This run uses the ASAP7 PDK with modified .lib files. The gates' delay, capacitance and power values were changed, so the results differ from those of the original ASAP7. The other PDK files (.lef, .gds, wire RC) are unchanged.

--- src/rtl/seq_proc_unit_pkg.sv ---
// seq_proc_unit_pkg: op encodings, FSM states and PSW bit positions shared by the unit.
// Rev 1.0
`default_nettype none

package seq_proc_unit_pkg;

  typedef enum logic [2:0] {
    OP_RR   = 3'd0,
    OP_RRC  = 3'd1,
    OP_RL   = 3'd2,
    OP_RLC  = 3'd3,
    OP_SWAP = 3'd4,
    OP_MUL  = 3'd5,
    OP_DIV  = 3'd6,
    OP_RSV  = 3'd7
  } op_t;

  typedef enum logic [1:0] {
    IDLE = 2'd0,
    RUN  = 2'd1,
    DONE = 2'd2
  } state_t;

  localparam int PSW_CY = 7;
  localparam int PSW_AC = 6;
  localparam int PSW_OV = 2;

endpackage

`default_nettype wire

--- src/rtl/mul_div_step.sv ---
// mul_div_step: one unsigned shift-add (MUL) or restoring-subtract (DIV) iteration.
// Rev 1.0
`default_nettype none

module mul_div_step
  import seq_proc_unit_pkg::*;
#(
  parameter int DATA_W = 8
) (
  input  logic              is_div,
  input  logic [DATA_W-1:0] lo,
  input  logic [DATA_W-1:0] hi,
  input  logic [DATA_W-1:0] operand,
  output logic [DATA_W-1:0] lo_nxt,
  output logic [DATA_W-1:0] hi_nxt
);

  logic [DATA_W:0]   sum;
  logic [DATA_W:0]   rem_sh;
  logic [DATA_W-1:0] diff;

  always_comb begin
    sum    = {1'b0, hi} + (lo[0] ? {1'b0, operand} : '0);
    rem_sh = {hi, lo[DATA_W-1]};
    // Remainder is always below the divisor, so the difference fits in DATA_W bits.
    diff   = rem_sh[DATA_W-1:0] - operand;
    if (is_div) begin
      if (rem_sh >= {1'b0, operand}) begin
        hi_nxt = diff;
        lo_nxt = {lo[DATA_W-2:0], 1'b1};
      end else begin
        hi_nxt = rem_sh[DATA_W-1:0];
        lo_nxt = {lo[DATA_W-2:0], 1'b0};
      end
    end else begin
      hi_nxt = sum[DATA_W:1];
      lo_nxt = {sum[0], lo[DATA_W-1:1]};
    end
  end

endmodule

`default_nettype wire

--- src/rtl/seq_proc_unit.sv ---
// seq_proc_unit: multi-cycle rotate / swap / multiply / divide unit with PSW update.
// Rev 1.0
`default_nettype none

module seq_proc_unit
  import seq_proc_unit_pkg::*;
#(
  parameter int DATA_W = 8,
  parameter int CNT_W  = $clog2(DATA_W)
) (
  input  logic              clk,
  input  logic              rst_n,
  input  logic              start,
  input  logic [2:0]        op,
  input  logic [DATA_W-1:0] a_data,
  input  logic [DATA_W-1:0] b_data,
  input  logic [CNT_W-1:0]  shamt,
  input  logic [7:0]        psw_in,
  output logic              busy,
  output logic              done,
  output logic [DATA_W-1:0] ans,
  output logic [DATA_W-1:0] ans_hi,
  output logic [7:0]        psw_out
);

  localparam int NW = CNT_W + 1;
  localparam int HW = DATA_W / 2;

  state_t            state, state_nxt;
  op_t               op_r;
  logic [DATA_W-1:0] acc_r, hi_r, b_r;
  logic [7:0]        psw_r;
  logic [NW-1:0]     cnt_r, n_r, n_req;
  logic              last_step;

  logic [DATA_W-1:0] md_lo, md_hi;
  logic [DATA_W-1:0] step_acc, step_hi;
  logic              step_cy;
  logic [DATA_W-1:0] res_ans, res_hi;
  logic [7:0]        res_psw;

  always_comb begin
    n_req = NW'(1);
    case (op_t'(op))
      OP_RR, OP_RRC, OP_RL, OP_RLC: n_req = NW'(shamt);
      OP_MUL:                       n_req = NW'(DATA_W);
      OP_DIV:                       n_req = (b_data == '0) ? NW'(1) : NW'(DATA_W);
      default:                      n_req = NW'(1);
    endcase
  end

  assign last_step = (cnt_r + NW'(1)) == n_r;

  always_ff @(posedge clk or negedge rst_n) begin
    if (!rst_n) state <= IDLE;
    else        state <= state_nxt;
  end

  always_comb begin
    state_nxt = state;
    busy      = 1'b1;
    done      = 1'b0;
    case (state)
      IDLE: begin
        busy = 1'b0;
        if (start) state_nxt = (n_req == '0) ? DONE : RUN;
      end
      RUN:  if (last_step) state_nxt = DONE;
      DONE: begin
        done      = 1'b1;
        state_nxt = IDLE;
      end
      default: begin
        busy      = 1'b0;
        state_nxt = IDLE;
      end
    endcase
  end

  mul_div_step #(.DATA_W(DATA_W)) u_step (
    .is_div  (op_r == OP_DIV),
    .lo      (acc_r),
    .hi      (hi_r),
    .operand (b_r),
    .lo_nxt  (md_lo),
    .hi_nxt  (md_hi)
  );

  always_comb begin
    step_acc = acc_r;
    step_hi  = hi_r;
    step_cy  = psw_r[PSW_CY];
    case (op_r)
      OP_RR:   step_acc = {acc_r[0], acc_r[DATA_W-1:1]};
      OP_RRC: begin
        step_acc = {psw_r[PSW_CY], acc_r[DATA_W-1:1]};
        step_cy  = acc_r[0];
      end
      OP_RL:   step_acc = {acc_r[DATA_W-2:0], acc_r[DATA_W-1]};
      OP_RLC: begin
        step_acc = {acc_r[DATA_W-2:0], psw_r[PSW_CY]};
        step_cy  = acc_r[DATA_W-1];
      end
      OP_SWAP: step_acc = {acc_r[HW-1:0], acc_r[DATA_W-1:HW]};
      OP_MUL, OP_DIV: begin
        step_acc = md_lo;
        step_hi  = md_hi;
      end
      default: ;
    endcase
  end

  // Final result as seen through the last step; only loaded into the outputs on that step.
  always_comb begin
    res_ans         = step_acc;
    res_hi          = '0;
    res_psw         = psw_r;
    res_psw[PSW_CY] = step_cy;
    case (op_r)
      OP_MUL: begin
        res_hi          = step_hi;
        res_psw[PSW_CY] = 1'b0;
        res_psw[PSW_OV] = (step_hi != '0);
      end
      OP_DIV: begin
        res_psw[PSW_CY] = 1'b0;
        if (b_r == '0) begin
          res_ans         = '1;
          res_hi          = acc_r;
          res_psw[PSW_OV] = 1'b1;
        end else begin
          res_hi          = step_hi;
          res_psw[PSW_OV] = 1'b0;
        end
      end
      OP_RSV:  res_ans = acc_r;
      default: ;
    endcase
  end

  always_ff @(posedge clk or negedge rst_n) begin
    if (!rst_n) begin
      op_r    <= OP_RR;
      acc_r   <= '0;
      hi_r    <= '0;
      b_r     <= '0;
      psw_r   <= '0;
      cnt_r   <= '0;
      n_r     <= '0;
      ans     <= '0;
      ans_hi  <= '0;
      psw_out <= '0;
    end else begin
      case (state)
        IDLE: begin
          if (start) begin
            op_r  <= op_t'(op);
            acc_r <= a_data;
            hi_r  <= '0;
            b_r   <= b_data;
            psw_r <= psw_in;
            cnt_r <= '0;
            n_r   <= n_req;
            if (n_req == '0) begin
              ans     <= a_data;
              ans_hi  <= '0;
              psw_out <= psw_in;
            end
          end
        end
        RUN: begin
          acc_r         <= step_acc;
          hi_r          <= step_hi;
          psw_r[PSW_CY] <= step_cy;
          cnt_r         <= cnt_r + NW'(1);
          if (last_step) begin
            ans     <= res_ans;
            ans_hi  <= res_hi;
            psw_out <= res_psw;
          end
        end
        default: ;
      endcase
    end
  end

endmodule

`default_nettype wire

--- config.mk ---
export PLATFORM = asap7
export DESIGN_NAME = seq_proc_unit
export DESIGN_NICKNAME = d
export VERILOG_FILES = /design/src/rtl/seq_proc_unit_pkg.sv /design/src/rtl/mul_div_step.sv /design/src/rtl/seq_proc_unit.sv
export SDC_FILE = /design/constraint.sdc
export NUM_CORES = 1
export LEC_CHECK = 0
export BC_NLDM_LIB_FILES = /design/modified/asap7sc7p5t_AO_RVT_FF_nldm_211120.lib /design/modified/asap7sc7p5t_INVBUF_RVT_FF_nldm_220122.lib /design/modified/asap7sc7p5t_OA_RVT_FF_nldm_211120.lib /design/modified/asap7sc7p5t_SIMPLE_RVT_FF_nldm_211120.lib /design/modified/asap7sc7p5t_SEQ_RVT_FF_nldm_220123.lib
export BUFFER_PORTS_ARGS = -buffer_cell BUFx2_ASAP7_75t_R
export CORE_ASPECT_RATIO = 1.1
export CORE_UTILIZATION = 23
export CORNER = BC
export DETAILED_ROUTE_END_ITERATION = 16
export PLACE_DENSITY = 0.38
export SYNTH_ARGS = -nofsm -noshare
export SYNTH_HDL_FRONTEND = slang
export SYNTH_SLANG_ARGS = --single-unit
--- constraint.sdc ---
# times in ps, capacitances in fF
create_clock -name clk -period 556 [get_ports clk]
set_input_delay 27.8 -clock clk [delete_from_list [all_inputs] [get_ports clk]]
set_output_delay 27.8 -clock clk [all_outputs]
set_load 2 [all_outputs]
--- asap7_excerpts/config.mk ---
# From asap7/config.mk (excerpt)
# The design's config.mk overrides what is set with ?=.
export DONT_USE_CELLS          = *x1p*_ASAP7* *xp*_ASAP7*
export DONT_USE_CELLS          += SDF* ICG*
export MIN_ROUTING_LAYER       ?= M2
export MIN_CLK_ROUTING_LAYER   ?= M4
export MAX_ROUTING_LAYER       ?= M7
--- asap7_excerpts/tech.lef ---
# From asap7/lef/asap7_tech_1x_201209.lef (excerpt)
LAYER M2
  TYPE ROUTING ;
  DIRECTION HORIZONTAL ;
  WIDTH 0.018 ;
  PITCH 0.045 0.036 ;
END M2
LAYER M3
  TYPE ROUTING ;
  DIRECTION VERTICAL ;
  PITCH 0.036 ;
  WIDTH 0.018 ;
END M3
LAYER M4
  TYPE ROUTING ;
  DIRECTION HORIZONTAL ;
  PITCH 0.048 ;
  WIDTH 0.024 ;
END M4
LAYER M5
  TYPE ROUTING ;
  DIRECTION VERTICAL ;
  PITCH 0.048 ;
  WIDTH 0.024 ;
END M5
LAYER M6
  TYPE ROUTING ;
  DIRECTION HORIZONTAL ;
  PITCH 0.064 ;
  WIDTH 0.032 ;
END M6
LAYER M7
  TYPE ROUTING ;
  DIRECTION VERTICAL ;
  PITCH 0.064 ;
  WIDTH 0.032 ;
  TYPE ROUTING ;
  DIRECTION VERTICAL ;
END M7
# From asap7/lef/asap7sc7p5t_28_R_1x_220121a.lef (excerpt)
SITE asap7sc7p5t
  CLASS CORE ;
  SIZE 0.054 BY 0.270 ;
END asap7sc7p5t
--- asap7_excerpts/setRC.tcl ---
# From asap7/setRC.tcl (excerpt)
# kohm/um and fF/um, for estimates until the routed wires are extracted.
set_layer_rc -layer M2 -resistance 4.62311E-02 -capacitance 1.84542E-01
set_layer_rc -layer M3 -resistance 3.63251E-02 -capacitance 1.53955E-01
set_layer_rc -layer M4 -resistance 2.03083E-02 -capacitance 1.89434E-01
set_layer_rc -layer M5 -resistance 1.93005E-02 -capacitance 1.71593E-01
set_layer_rc -layer M6 -resistance 1.18619E-02 -capacitance 1.76146E-01
set_layer_rc -layer M7 -resistance 1.25311E-02 -capacitance 1.47030E-01
set_wire_rc -signal -resistance 3.23151E-02 -capacitance 1.73323E-01
set_wire_rc -clock -resistance 5.13971E-02 -capacitance 1.44549E-01
--- asap7_excerpts/modified/cells.lib ---
/* modified .lib: these are not the original PDK's values */
/* An excerpt, not the whole library; the values are the modified ones that the flow read. Cells:
   for some kinds of gate, the type with the most total area after synthesis. Some cells of the
   worst setup path after layout are included. Delay tables are given for some arcs of that path,
   cut to the rows and columns near its slews and loads. Of an arc's conditions, only those that set
   its delay on the path are kept. Further tables are examples, with their first few index points
   only. All files have the units and conditions of the first. Other cells, attributes and tables
   are omitted. */
/* /design/modified/asap7sc7p5t_AO_RVT_FF_nldm_211120.lib (modified) */
library (asap7sc7p5t_AO_RVT_FF_nldm_211120) {
  delay_model : table_lookup;
  capacitive_load_unit (1,ff);
  leakage_power_unit : "1pW";
  time_unit : "1ps";
  voltage_unit : "1V";
  nom_voltage : 0.77;
  lu_table_template (delay_template_7x7_x1) {
    variable_1 : input_net_transition;
    variable_2 : total_output_net_capacitance;
  }
  power_lut_template (power_template_7x7_x1) {
    variable_1 : input_transition_time;
    variable_2 : total_output_net_capacitance;
  }
  cell (AO21x1_ASAP7_75t_R) {
    area : 0.08748;
    leakage_power () {
      value : 146.807;
    }
    pin (Y) {
      direction : output;
      function : "(A1 * A2) + (B)";
      timing () {
        related_pin : "B";
        timing_sense : positive_unate;
        timing_type : combinational;
        when : "(!A1 * A2)";
        cell_fall (delay_template_7x7_x1) {
          index_1 ("10, 20, 40, 80");
          index_2 ("0.72, 1.44");
          values ( \
            "19.6429, 22.3082", \
            "22.1909, 24.8828", \
            "26.1257, 28.9203", \
            "32.0018, 34.9303" \
          );
        }
      }
      internal_power () {
        related_pin : "B";
        when : "(!A1 * !A2)";
        rise_power (power_template_7x7_x1) {
          index_1 ("5, 10");
          index_2 ("0.72, 1.44, 2.88");
          values ( \
            "0.222968, 0.233457, 0.242554", \
            "0.212262, 0.220893, 0.230309" \
          );
        }
      }
    }
    pin (A1) {
      direction : input;
      capacitance : 0.644808;
    }
    pin (A2) {
      direction : input;
      capacitance : 0.65954;
    }
    pin (B) {
      direction : input;
      capacitance : 0.659842;
    }
  }
}
/* /design/modified/asap7sc7p5t_INVBUF_RVT_FF_nldm_220122.lib (modified) */
library (asap7sc7p5t_INVBUF_RVT_FF_nldm_211120) {
  lu_table_template (delay_template_7x7_x1) {
    variable_1 : input_net_transition;
    variable_2 : total_output_net_capacitance;
  }
  cell (BUFx2_ASAP7_75t_R) {
    area : 0.0729;
    leakage_power () {
      value : 101.765;
    }
    pin (Y) {
      direction : output;
      function : "A";
      timing () {
        related_pin : "A";
        timing_sense : positive_unate;
        timing_type : combinational;
        cell_rise (delay_template_7x7_x1) {
          index_1 ("5, 10, 20");
          index_2 ("1.44, 2.88, 5.76");
          values ( \
            "15.1429, 17.872, 22.7113", \
            "16.9625, 19.6846, 24.5269", \
            "20.1871, 22.8922, 27.7222" \
          );
        }
      }
    }
    pin (A) {
      direction : input;
      capacitance : 0.438552;
    }
  }
  cell (INVx1_ASAP7_75t_R) {
    area : 0.04374;
    leakage_power () {
      value : 36.204;
    }
    pin (Y) {
      direction : output;
      function : "!A";
      timing () {
        related_pin : "A";
        timing_sense : negative_unate;
        timing_type : combinational;
        cell_rise (delay_template_7x7_x1) {
          index_1 ("5, 10");
          index_2 ("0.72, 1.44");
          values ( \
            "9.0091, 12.4347", \
            "11.5729, 15.3517" \
          );
        }
      }
    }
    pin (A) {
      direction : input;
      capacitance : 0.540136;
    }
  }
}
/* /design/modified/asap7sc7p5t_OA_RVT_FF_nldm_211120.lib (modified) */
library (asap7sc7p5t_OA_RVT_FF_nldm_211120) {
  lu_table_template (delay_template_7x7_x1) {
    variable_1 : input_net_transition;
    variable_2 : total_output_net_capacitance;
  }
  power_lut_template (power_template_7x7_x1) {
    variable_1 : input_transition_time;
    variable_2 : total_output_net_capacitance;
  }
  cell (OA21x2_ASAP7_75t_R) {
    area : 0.10206;
    leakage_power () {
      value : 119.577;
    }
    pin (Y) {
      direction : output;
      function : "(A1 * B) + (A2 * B)";
      internal_power () {
        related_pin : "B";
        when : "(!A1 * A2)";
        rise_power (power_template_7x7_x1) {
          index_1 ("5, 10");
          index_2 ("1.44, 2.88, 5.76");
          values ( \
            "0.296274, 0.309985, 0.325264", \
            "0.288223, 0.301024, 0.317115" \
          );
        }
      }
    }
    pin (A1) {
      direction : input;
      capacitance : 0.618357;
    }
    pin (A2) {
      direction : input;
      capacitance : 0.64849;
    }
    pin (B) {
      direction : input;
      capacitance : 0.636321;
    }
  }
  cell (OAI21x1_ASAP7_75t_R) {
    area : 0.11664;
    pin (Y) {
      direction : output;
      function : "(!A1 * !A2) + (!B)";
      timing () {
        related_pin : "A2";
        timing_sense : negative_unate;
        timing_type : combinational;
        cell_fall (delay_template_7x7_x1) {
          index_1 ("20, 40");
          index_2 ("0.72, 1.44");
          values ( \
            "10.206, 12.3881", \
            "12.4054, 15.101" \
          );
        }
      }
    }
    pin (A1) {
      direction : input;
      capacitance : 1.23921;
    }
    pin (A2) {
      direction : input;
      capacitance : 1.07892;
    }
    pin (B) {
      direction : input;
      capacitance : 1.37889;
    }
  }
}
/* /design/modified/asap7sc7p5t_SIMPLE_RVT_FF_nldm_211120.lib (modified) */
library (asap7sc7p5t_SIMPLE_RVT_FF_nldm_250407) {
  lu_table_template (delay_template_7x7) {
    variable_1 : input_net_transition;
    variable_2 : total_output_net_capacitance;
  }
  cell (AND2x2_ASAP7_75t_R) {
    area : 0.08748;
    cell_leakage_power : 90.4756;
    leakage_power () {
      value : 90.4756;
    }
    pin (Y) {
      direction : output;
      function : "(A * B)";
    }
    pin (A) {
      direction : input;
      capacitance : 0.452422;
    }
    pin (B) {
      direction : input;
      capacitance : 0.461609;
    }
  }
  cell (AND5x1_ASAP7_75t_R) {
    area : 0.11664;
    pin (Y) {
      direction : output;
      function : "(A * B * C * D * E)";
      timing () {
        related_pin : "A";
        timing_sense : positive_unate;
        timing_type : combinational;
        cell_rise (delay_template_7x7) {
          index_1 ("10, 20, 40, 80");
          index_2 ("5.76, 11.52");
          values ( \
            "65.7375, 92.0083", \
            "69.8965, 96.1929", \
            "76.9421, 103.323", \
            "85.981, 112.87" \
          );
        }
      }
    }
    pin (A) {
      direction : input;
      capacitance : 0.452625;
    }
    pin (B) {
      direction : input;
      capacitance : 0.416831;
    }
    pin (C) {
      direction : input;
      capacitance : 0.415701;
    }
    pin (D) {
      direction : input;
      capacitance : 0.415443;
    }
    pin (E) {
      direction : input;
      capacitance : 0.448324;
    }
  }
  cell (FAx1_ASAP7_75t_R) {
    area : 0.20412;
    cell_leakage_power : 219.599;
    leakage_power () {
      value : 219.599;
    }
    pin (CON) {
      direction : output;
      function : "(!A * !B) + (!A * !CI) + (!B * !CI)";
      timing () {
        related_pin : "CI";
        timing_sense : negative_unate;
        timing_type : combinational;
        when : "(!A * B)";
        cell_rise (delay_template_7x7) {
          index_1 ("20, 40, 80");
          index_2 ("2.88, 5.76, 11.52");
          values ( \
            "31.8656, 48.1061, 80.3082", \
            "38.7235, 54.9716, 87.231", \
            "50.2413, 68.8935, 101.239" \
          );
        }
      }
    }
    pin (SN) {
      direction : output;
      function : "(A * B * !CI) + (A * !B * CI) + (!A * B * CI) + (!A * !B * !CI)";
    }
    pin (A) {
      direction : input;
      capacitance : 2.06371;
    }
    pin (B) {
      direction : input;
      capacitance : 2.2644;
    }
    pin (CI) {
      direction : input;
      capacitance : 1.6678;
    }
  }
  cell (NAND2x1_ASAP7_75t_R) {
    area : 0.08748;
    cell_leakage_power : 88.3576;
    leakage_power () {
      value : 88.3576;
    }
    pin (Y) {
      direction : output;
      function : "(!A) + (!B)";
      timing () {
        related_pin : "A";
        timing_sense : negative_unate;
        timing_type : combinational;
        cell_rise (delay_template_7x7) {
          index_1 ("5, 10, 20");
          index_2 ("0.72, 1.44");
          values ( \
            "13.0283, 16.3921", \
            "15.7819, 19.1658", \
            "20.6544, 24.6807" \
          );
        }
      }
    }
    pin (A) {
      direction : input;
      capacitance : 0.809235;
    }
    pin (B) {
      direction : input;
      capacitance : 0.810412;
    }
  }
  cell (NOR2x1_ASAP7_75t_R) {
    area : 0.08748;
    cell_leakage_power : 44.038;
    leakage_power () {
      value : 44.038;
    }
    pin (Y) {
      direction : output;
      function : "(!A * !B)";
      timing () {
        related_pin : "A";
        timing_sense : negative_unate;
        timing_type : combinational;
        cell_rise (delay_template_7x7) {
          index_1 ("5, 10");
          index_2 ("0.72, 1.44, 2.88");
          values ( \
            "10.2966, 13.1634, 18.7704", \
            "12.1461, 15.1044, 20.7394" \
          );
        }
      }
    }
    pin (A) {
      direction : input;
      capacitance : 0.904235;
    }
    pin (B) {
      direction : input;
      capacitance : 0.916478;
    }
  }
  cell (OR3x1_ASAP7_75t_R) {
    area : 0.08748;
    cell_leakage_power : 149.982;
    leakage_power () {
      value : 149.982;
    }
    pin (Y) {
      direction : output;
      function : "(A) + (B) + (C)";
      timing () {
        related_pin : "B";
        timing_sense : positive_unate;
        timing_type : combinational;
        cell_fall (delay_template_7x7) {
          index_1 ("20, 40, 80");
          index_2 ("1.44, 2.88");
          values ( \
            "31.5384, 36.9088", \
            "36.0704, 41.6167", \
            "43.1122, 48.7765" \
          );
        }
      }
    }
    pin (A) {
      direction : input;
      capacitance : 0.660232;
    }
    pin (B) {
      direction : input;
      capacitance : 0.619319;
    }
    pin (C) {
      direction : input;
      capacitance : 0.652731;
    }
  }
  cell (TIEHIx1_ASAP7_75t_R) {
    area : 0.04374;
    cell_leakage_power : 1.15025;
    leakage_power () {
      value : 1.15025;
    }
    pin (H) {
      direction : output;
      function : "1";
    }
  }
  cell (XNOR2x1_ASAP7_75t_R) {
    area : 0.17496;
    pin (Y) {
      direction : output;
      function : "(A * B) + (!A * !B)";
      timing () {
        related_pin : "A";
        timing_sense : positive_unate;
        timing_type : combinational;
        when : "B";
        cell_fall (delay_template_7x7) {
          index_1 ("5, 10, 20");
          index_2 ("0.72, 1.44, 2.88");
          values ( \
            "13.1358, 14.6932, 17.6057", \
            "14.6472, 16.2286, 19.1849", \
            "17.2066, 18.868, 21.9076" \
          );
        }
      }
    }
    pin (A) {
      direction : input;
      capacitance : 1.58035;
    }
    pin (B) {
      direction : input;
      capacitance : 1.59729;
    }
  }
  cell (XNOR2x2_ASAP7_75t_R) {
    area : 0.16038;
    cell_leakage_power : 305.643;
    leakage_power () {
      value : 305.643;
    }
    pin (Y) {
      direction : output;
      function : "(A * B) + (!A * !B)";
    }
    pin (A) {
      direction : input;
      capacitance : 1.01731;
    }
    pin (B) {
      direction : input;
      capacitance : 0.95348;
    }
  }
}
/* /design/modified/asap7sc7p5t_SEQ_RVT_FF_nldm_220123.lib (modified) */
library (asap7sc7p5t_SEQ_RVT_FF_nldm_220123) {
  lu_table_template (delay_template_7x7) {
    variable_1 : input_net_transition;
    variable_2 : total_output_net_capacitance;
  }
  power_lut_template (passive_power_template_7x1) {
    variable_1 : input_transition_time;
  }
  cell (DFFASRHQNx1_ASAP7_75t_R) {
    area : 0.37908;
    leakage_power () {
      value : 270.753;
    }
    pin (QN) {
      direction : output;
      function : "IQN";
      timing () {
        related_pin : "CLK";
        timing_sense : non_unate;
        timing_type : rising_edge;
        cell_fall (delay_template_7x7) {
          index_1 ("20, 40");
          index_2 ("2.88, 5.76, 11.52");
          values ( \
            "82.7805, 98.3826, 123.545", \
            "89.4835, 105.098, 130.276" \
          );
        }
      }
    }
    pin (CLK) {
      direction : input;
      capacitance : 0.49812;
      internal_power () {
        when : "(!D * !RESETN * !SETN * !QN)";
        rise_power (passive_power_template_7x1) {
          index_1 ("5, 10");
          values ( \
            "0.37464, 0.369219" \
          );
        }
      }
    }
    pin (D) {
      direction : input;
      capacitance : 0.617195;
    }
    pin (RESETN) {
      direction : input;
      capacitance : 0.79488;
    }
    pin (SETN) {
      direction : input;
      capacitance : 1.15282;
    }
    ff (IQN,IQNN) {
      clear : "!SETN";
      clocked_on : "CLK";
      next_state : "!D";
      preset : "!RESETN";
    }
  }
}
Results with the modified .lib:
Word level (Yosys, flattened, before mapping)
Index checks and enable logic that the tools add are counted.
Widths: inputs -> output; s select.

word-level totals
  register bits after elaboration = 69
  output and inout port bits = 26

cells by class
  $add $sub $neg = 3
  order comparisons = 1
  eq/ne operators = 18
  mux-type cells = 43
  reductions and logical operators = 15

operator list
  operator             number
  $mux 8               19
  $pmux 8 s2           7
  $pmux 8 s6           1
  $eq 3x3->1 const B   6
  $logic_not 8->1      2
  $eq 3x2->1 const B   4
  $pmux 4 s3           1
  $add 8x9->9          1
  $ge 9x8->1           1
  $mux 4               2
  $pmux 4 s2           1
  $reduce_bool 8->1    1
  $sub 8x8->8          1
  $eq 3x1->1 const B   2
  $logic_not 3->1      2
  $mux 2               3
  $ne 2x2->1 const B   3
  $pmux 1 s2           3
  $reduce_and 2->1     3
  $mux 1               5
  $add 4x1->4 const B  1
  $eq 4x4->1           1
  $logic_not 4->1      1
  $pmux 2 s2           1
  7 further kinds      8

Logic depth before layout (Yosys ltp)
  depth after elaboration = 8
  depth in mapped cells = 14
  mapped depth without buffers = 12

Cells and area by module
A second synthesis with hierarchy kept.

unflattened totals
  cell total of the unflattened synthesis = 637
  area total of the unflattened synthesis = 80.088 µm²

modules (own cells, without submodules)
  module         times used  cells an instance  area an instance (µm²)  seq. area each (µm²)
  seq_proc_unit  1           453                60.653                  26.157
  mul_div_step   1           184                19.435                  0.000

Least setup slack after synthesis
Ideal clock, no wire load.

  kind = flip-flop to flip-flop
  start = register acc_r[0]
  end = register psw_out[2]
  library setup time = 10.8 ps
  arrival = 484.4 ps
  data required time = 545.2 ps
  path slack = 60.8 ps
  cell stages (with the launch flop) = 15
  path buffers = 2
  period minus slack after synthesis = 495.2 ps
  path through = DFFASRHQNx1 > BUFx2 > BUFx2 > OR2x2 > FAx1 > FAx1 > OR3x1 > AO21x1 > AND2x2 > OA211x2 > XNOR2x1 > AO32x1 > AOI21x1 > AND5x1 > OAI21x1

between the ends
  cells in the longest elaborated chain, start to end = 8

RTL lines
  item                    line                  RTL
  from (decl)             seq_proc_unit.sv:31   logic [DATA_W-1:0] acc_r, hi_r, b_r;
  from (signal assigned)  seq_proc_unit.sv:158  acc_r <= a_data;
  from (signal assigned)  seq_proc_unit.sv:172  acc_r <= step_acc;
  $mux 8                  mul_div_step.sv:23    sum = {1'b0, hi} + (lo[0] ? {1'b0, operand} : '0);
  $add 8x9->9             mul_div_step.sv:23
  $mux 8                  mul_div_step.sv:27    if (is_div) begin
  $mux 8                  seq_proc_unit.sv:93   case (op_r)
  $reduce_bool 8->1       seq_proc_unit.sv:123  res_psw[PSW_OV] = (step_hi != '0);
  $pmux 1 s2              seq_proc_unit.sv:119  case (op_r)
  $mux 8                  seq_proc_unit.sv:176  if (last_step) begin
  $pmux 8 s2              seq_proc_unit.sv:154  case (state)
  to (signal assigned)    seq_proc_unit.sv:167  psw_out <= psw_in;
  to (signal assigned)    seq_proc_unit.sv:179  psw_out <= res_psw;
  to (decl)               seq_proc_unit.sv:23   output logic [7:0] psw_out

Every way passes these cells. The select of a mux whose other input is x is not followed.
A chain may end at the register's enable or synchronous reset.

Final worst setup path
  start = register b_r[0]
  end = register psw_out[2]

between the ends
  cells in the longest elaborated chain, start to end = 8
  elaborated cells on any way between the ends = 13
  those cells by class = add/sub (2); order compare (1); mux (8); reduce/logical (2)

RTL lines
  item                                          line                                    RTL
  from (decl)                                   seq_proc_unit.sv:31
  from (signal assigned)                        seq_proc_unit.sv:160                    b_r <= b_data;
  $mux 8 (tied with other cells)                mul_div_step.sv:23
  $add 8x9->9 / $mux 8 (equally long branches)  mul_div_step.sv:23, mul_div_step.sv:28
  $mux 8                                        mul_div_step.sv:27
  $mux 8                                        seq_proc_unit.sv:93
  $reduce_bool 8->1                             seq_proc_unit.sv:123
  $pmux 1 s2 *                                  seq_proc_unit.sv:119
  $mux 8 *                                      seq_proc_unit.sv:176
  $pmux 8 s2 *                                  seq_proc_unit.sv:154

Every way passes the cells marked *; elsewhere a longest branch is shown, timed or not. The select of a mux whose other input is x is not followed.

The excerpt's cells in the synthesized netlist
instances and area
  library cell                   number  total area (µm²)
  DFFASRHQNx1                    69      26.157
  AO21x1                         71      6.211
  OA21x2                         38      3.878
  OR3x1                          37      3.237
  INVx1                          65      2.843
  AND2x2                         32      2.799
  NAND2x1                        30      2.624
  XNOR2x2                        15      2.406
  BUFx2                          30      2.187
  OAI21x1                        16      1.866
  NOR2x1                         19      1.662
  FAx1                           3       0.612
  AND5x1                         3       0.350
  XNOR2x1                        2       0.350
  TIEHIx1                        1       0.044
  types not in the excerpt (33)  164     20.908
  total                          595     78.134

Worst setup path after layout, arc by arc
Extracted parasitics: loads include the wires, and delays are computed at the effective capacitance, not at the whole load.

start of the path
  kind = flip-flop to flip-flop
  clock arrival at the launching flip-flop = 55.5 ps

arcs
  library cell  timing arc  transitions  wire delay to the input (ps)  input transition (ps)  fanout  load (fF)  cell delay (ps)  output arrival (ps)
  DFFASRHQNx1   CLK->QN     rise->fall   0.0                           21.9                   5       3.92       89.0             144.4
  OR3x1         B->Y        fall->fall   0.2                           53.3                   2       2.42       42.1             186.8
  FAx1          CI->CON     fall->rise   0.2                           22.9                   2       2.98       33.3             220.2
  FAx1          CI->CON     rise->fall   0.6                           53.5                   4       2.97       36.4             257.2
  OR3x1         B->Y        fall->fall   0.1                           48.1                   3       2.22       40.4             297.8
  AO21x1        B->Y        fall->fall   0.2                           21.5                   1       0.53       21.8             319.7
  AND2x2        A->Y        fall->fall   0.0                           7.9                    1       0.50       23.6             343.3
  OA211x2       C->Y        fall->fall   0.0                           8.4                    1       1.71       35.0             378.4
  XNOR2x1       A->Y        fall->fall   0.1                           14.4                   1       0.66       15.6             394.1
  AO32x1        A3->Y       fall->fall   0.1                           8.8                    1       1.37       30.4             424.6
  AOI21x1       B->Y        fall->rise   0.1                           14.9                   4       4.32       24.2             448.9
  AND5x1        A->Y        rise->rise   0.3                           39.3                   1       1.34       56.4             505.6
  OAI21x1       A2->Y       rise->fall   0.1                           26.4                   1       0.66       10.7             516.5

at the end point
  arrival = 516.5 ps
  data required time = 604.8 ps
  path slack = 88.2 ps

Results with the modified .lib:
==> run_results.csv <==
group,metric,value,unit
route,drt-total-wl,2.11,mm
clocking,insertion_delay,57,ps
clocking,cts.sinks,69,
hold_path,hold_start,"b_data[1]",
synth,synthArstFlopShare,1.00,
hold_path,hold_depth,3,
clocking,ctsResizeCount,0,
timing,fmax,2140,MHz
cells_and_area,instances_no_fill,897,
synth,synthFlopType,"DFFASRHQNx1",
setup_path,crit_slowest_cell,"DFFASRHQNx1",
setup_path,path_cells,"OR3x1 > FAx1 > FAx1 > OR3x1 > AO21x1 > AND2x2 > OA211x2 > XNOR2x1 > AO32x1 > AOI21x1 > AND5x1 > OAI21x1",
setup_path,rr_worst_depth,12,
placed_design,io_buffers,58,
route,ant_nets,0,
grt,grt_pass1_vias,5807,
timing,timing.final.crit_share,0.841,
setup_path,crit_required,605,ps
cells_and_area,drive_gt1_frac,0.392,
cells_and_area,finalInstanceArea,92.9,um^2
die,rows,71,
die,dieArea,417,um^2
timing,final-setup-viol-count,0,
grt,grt_usage,0.0624,
setup_path,r2r-start,"b_r[0]$_DFFE_PN0P_",
cells_and_area,area_delta_synth_final,18.9,%
synth,syn_avg_cell_area,0.131,um^2
timing,timing.slew.headroom,0.552,
timing,rsz0062_at_grt,"false",
route,first_pass_iters,4,
clocking,cts_max_level,3,
placed_design,dp_hpwl,1.60,mm
die,initial_core_util,0.233,
clocking,cts.path.max_buffers,2,
clocking,numCtsBuffers,9,
grt,grt_max_degree,38,
synth,synth-seq-cells,69,
route,wl_per_cell,2.35,um
setup_path,reg2reg_to,"psw_out[2]$_DFFE_PN0P_",
setup_path,crit_type,"reg -> reg",
die,core,335,um^2
die,die_x,19.6,um
setup_path,cp_max_fo,5,
synth,yosysSeqAreaShare,0.335,
run_status,status,"completed",
route,viasPerCell,6.78,
grt,grt_overflow,0,
cells_and_area,layout_commonest_cell,"BUFx2",
grt,grt_first_pass_wirelength,3.26,mm
timing,final_max_slew_viol_count,0,
setup_path,start_kind,"flip-flop",
synth,synthDistinctLibCells,48,
setup_path,crit_path_end_kind,"flip-flop",
flow_run,drv_cap,0,
die,io-pin-count,59,
setup_path,slowest_delay,89,ps
placed_design,gp_congestion,0.570,
cells_and_area,antenna_cells,0,
placed_design,placed_area,87.6,um^2
route,drc,0,
pwr,ir_drop,4.42,mV
route,drt_iter0_drc,137,
timing,finalCriticalPeriod,468,ps
hold_path,hold_path.class,"in -> reg",
cells_and_area,nNetsFinal,786,
setup_path,r2r_slack,88,ps
pwr,p_leak,69.0,nW
timing,skew,4.41,ps
clocking,cts_tree,"done",
cells_and_area,mostFrequentLayoutCells,"BUFx2, AO21x1, DFFASRHQNx1, TIEHIx1, INVx1",
pwr,cellPowerDensity,21000,mW/mm^2
timing,tns,0,ps
route,dr_total_vias,6081,
synth,synth_warnings,1,
setup_path,cp_data_arrival_time,517,ps
synth,syn-instance-count,595,
placed_design,dp.cells,842,
clocking,clkSlewWorstSetupHoldPaths,22,ps
timing,hold_viol_final,0,
synth,syn_area,78.1,um^2
die,die_h,21.3,um
hold_path,min_to,"b_r[1]$_DFFE_PN0P_",
clocking,cts_root_buf,"BUFx4",
timing,max_slew.worst_pin.slew,143,ps
final cells by class:
cell class / count / area (um^2)
repair buffers: 118 / 8.91
clock inverters: 5 / 0.948
well taps: 142 / 4.14
clock buffers: 11 / 1.50
flip-flops and latches: 69 / 26.2
fillers: 1611 / 243
tie cells: 69 / 3.02
inverters: 74 / 3.50
multi-input cells: 409 / 44.7
power by group:
part	switching [mW]	internal, mW	total (mW)
clock network	0.0781	0.148	0.226
registers	0.0851	0.325	0.410
logic	0.521	0.796	1.32
total	0.685	1.27	1.95
sequential cells by signal, summed over array words and instances (netlist names):
name,count
acc_r,8
n_r,4
op_r,3
state,2
hi_r,8
b_r,8
psw_r,8
cnt_r,4
ans,8
ans_hi,8
psw_out,8
per-layer routing:
layer  vias up  part of all wire  global-route usage  routed length, um
M5           4             0.018              0.0144                 39
M6           0                 0                   0                  0
M3         228              0.48               0.122               1010
M2        3487              0.45               0.154                950
M4          38             0.053              0.0139                112
M1        2324                 -                   -                  -
M7           -                 0                   0                  0
through the flow:
step	total power [mW]	util	hold slack, ps	setup slack [ps]
CTS	1.97	0.277	1.18	89.8
detailed placement	1.73	0.261	39.9	95.7
global placement	1.73	0.261	41.2	96.5
global route	2.03	0.277	0.943	77.5
floorplan	1.59	-	0.416	60.8
finish	1.95	0.277	2.81	88.2
synth_stat cells (11+ instances only):
cell type	count	area (um^2)
AND3x1	16	1.40
OA211x2	23	2.68
AND2x2	32	2.80
BUFx2	30	2.19
XNOR2x2	15	2.41
OA21x2	38	3.88
OAI21x1	16	1.87
NAND2x1	30	2.62
DFFASRHQNx1	69	26.2
OR2x2	11	0.962
NOR2x1	19	1.66
OR3x1	37	3.24
AO21x1	71	6.21
INVx1	65	2.84
worst max-delay path by stage:
stage	endpoint	from	cells past startpoint	slack (ps)
2_1_floorplan	psw_out[2]$_DFFE_PN0P_	acc_r[0]$_DFFE_PN0P_	14	61
3_3_place_gp	psw_out[2]$_DFFE_PN0P_	b_r[0]$_DFFE_PN0P_	12	97
3_5_place_dp	psw_out[2]$_DFFE_PN0P_	b_r[0]$_DFFE_PN0P_	12	96
4_1_cts	psw_out[2]$_DFFE_PN0P_	b_r[0]$_DFFE_PN0P_	12	90
5_1_grt	psw_out[2]$_DFFE_PN0P_	b_r[0]$_DFFE_PN0P_	12	77
6_report	psw_out[2]$_DFFE_PN0P_	b_r[0]$_DFFE_PN0P_	12	88
kinds of logic after synthesis:
family	after synthesis	share of synthesized area
XOR/XNOR	21	0.0435
adder cells (fa/ha/maj)	6	0.0129
buffers and inverters	116	0.0926
AND/OR/NAND/NOR	171	0.204
flip-flops	69	0.335
AO/OA/AOI/OAI	211	0.312
other	1	0.000560
repair_timing:
item,4_1_cts,5_1_grt
hold endpoints to repair,57,0
setup buffers,0,0
hold buffers,39,0
critical path, delay by kind of cell (launching register included):
kind,cells,cell delay (ps)
simple gates,4,163
compound gates,5,122
flops,1,89
fa+ha+maj,2,70
xor+xnor,1,16
(Power assumes the default switching activity.)
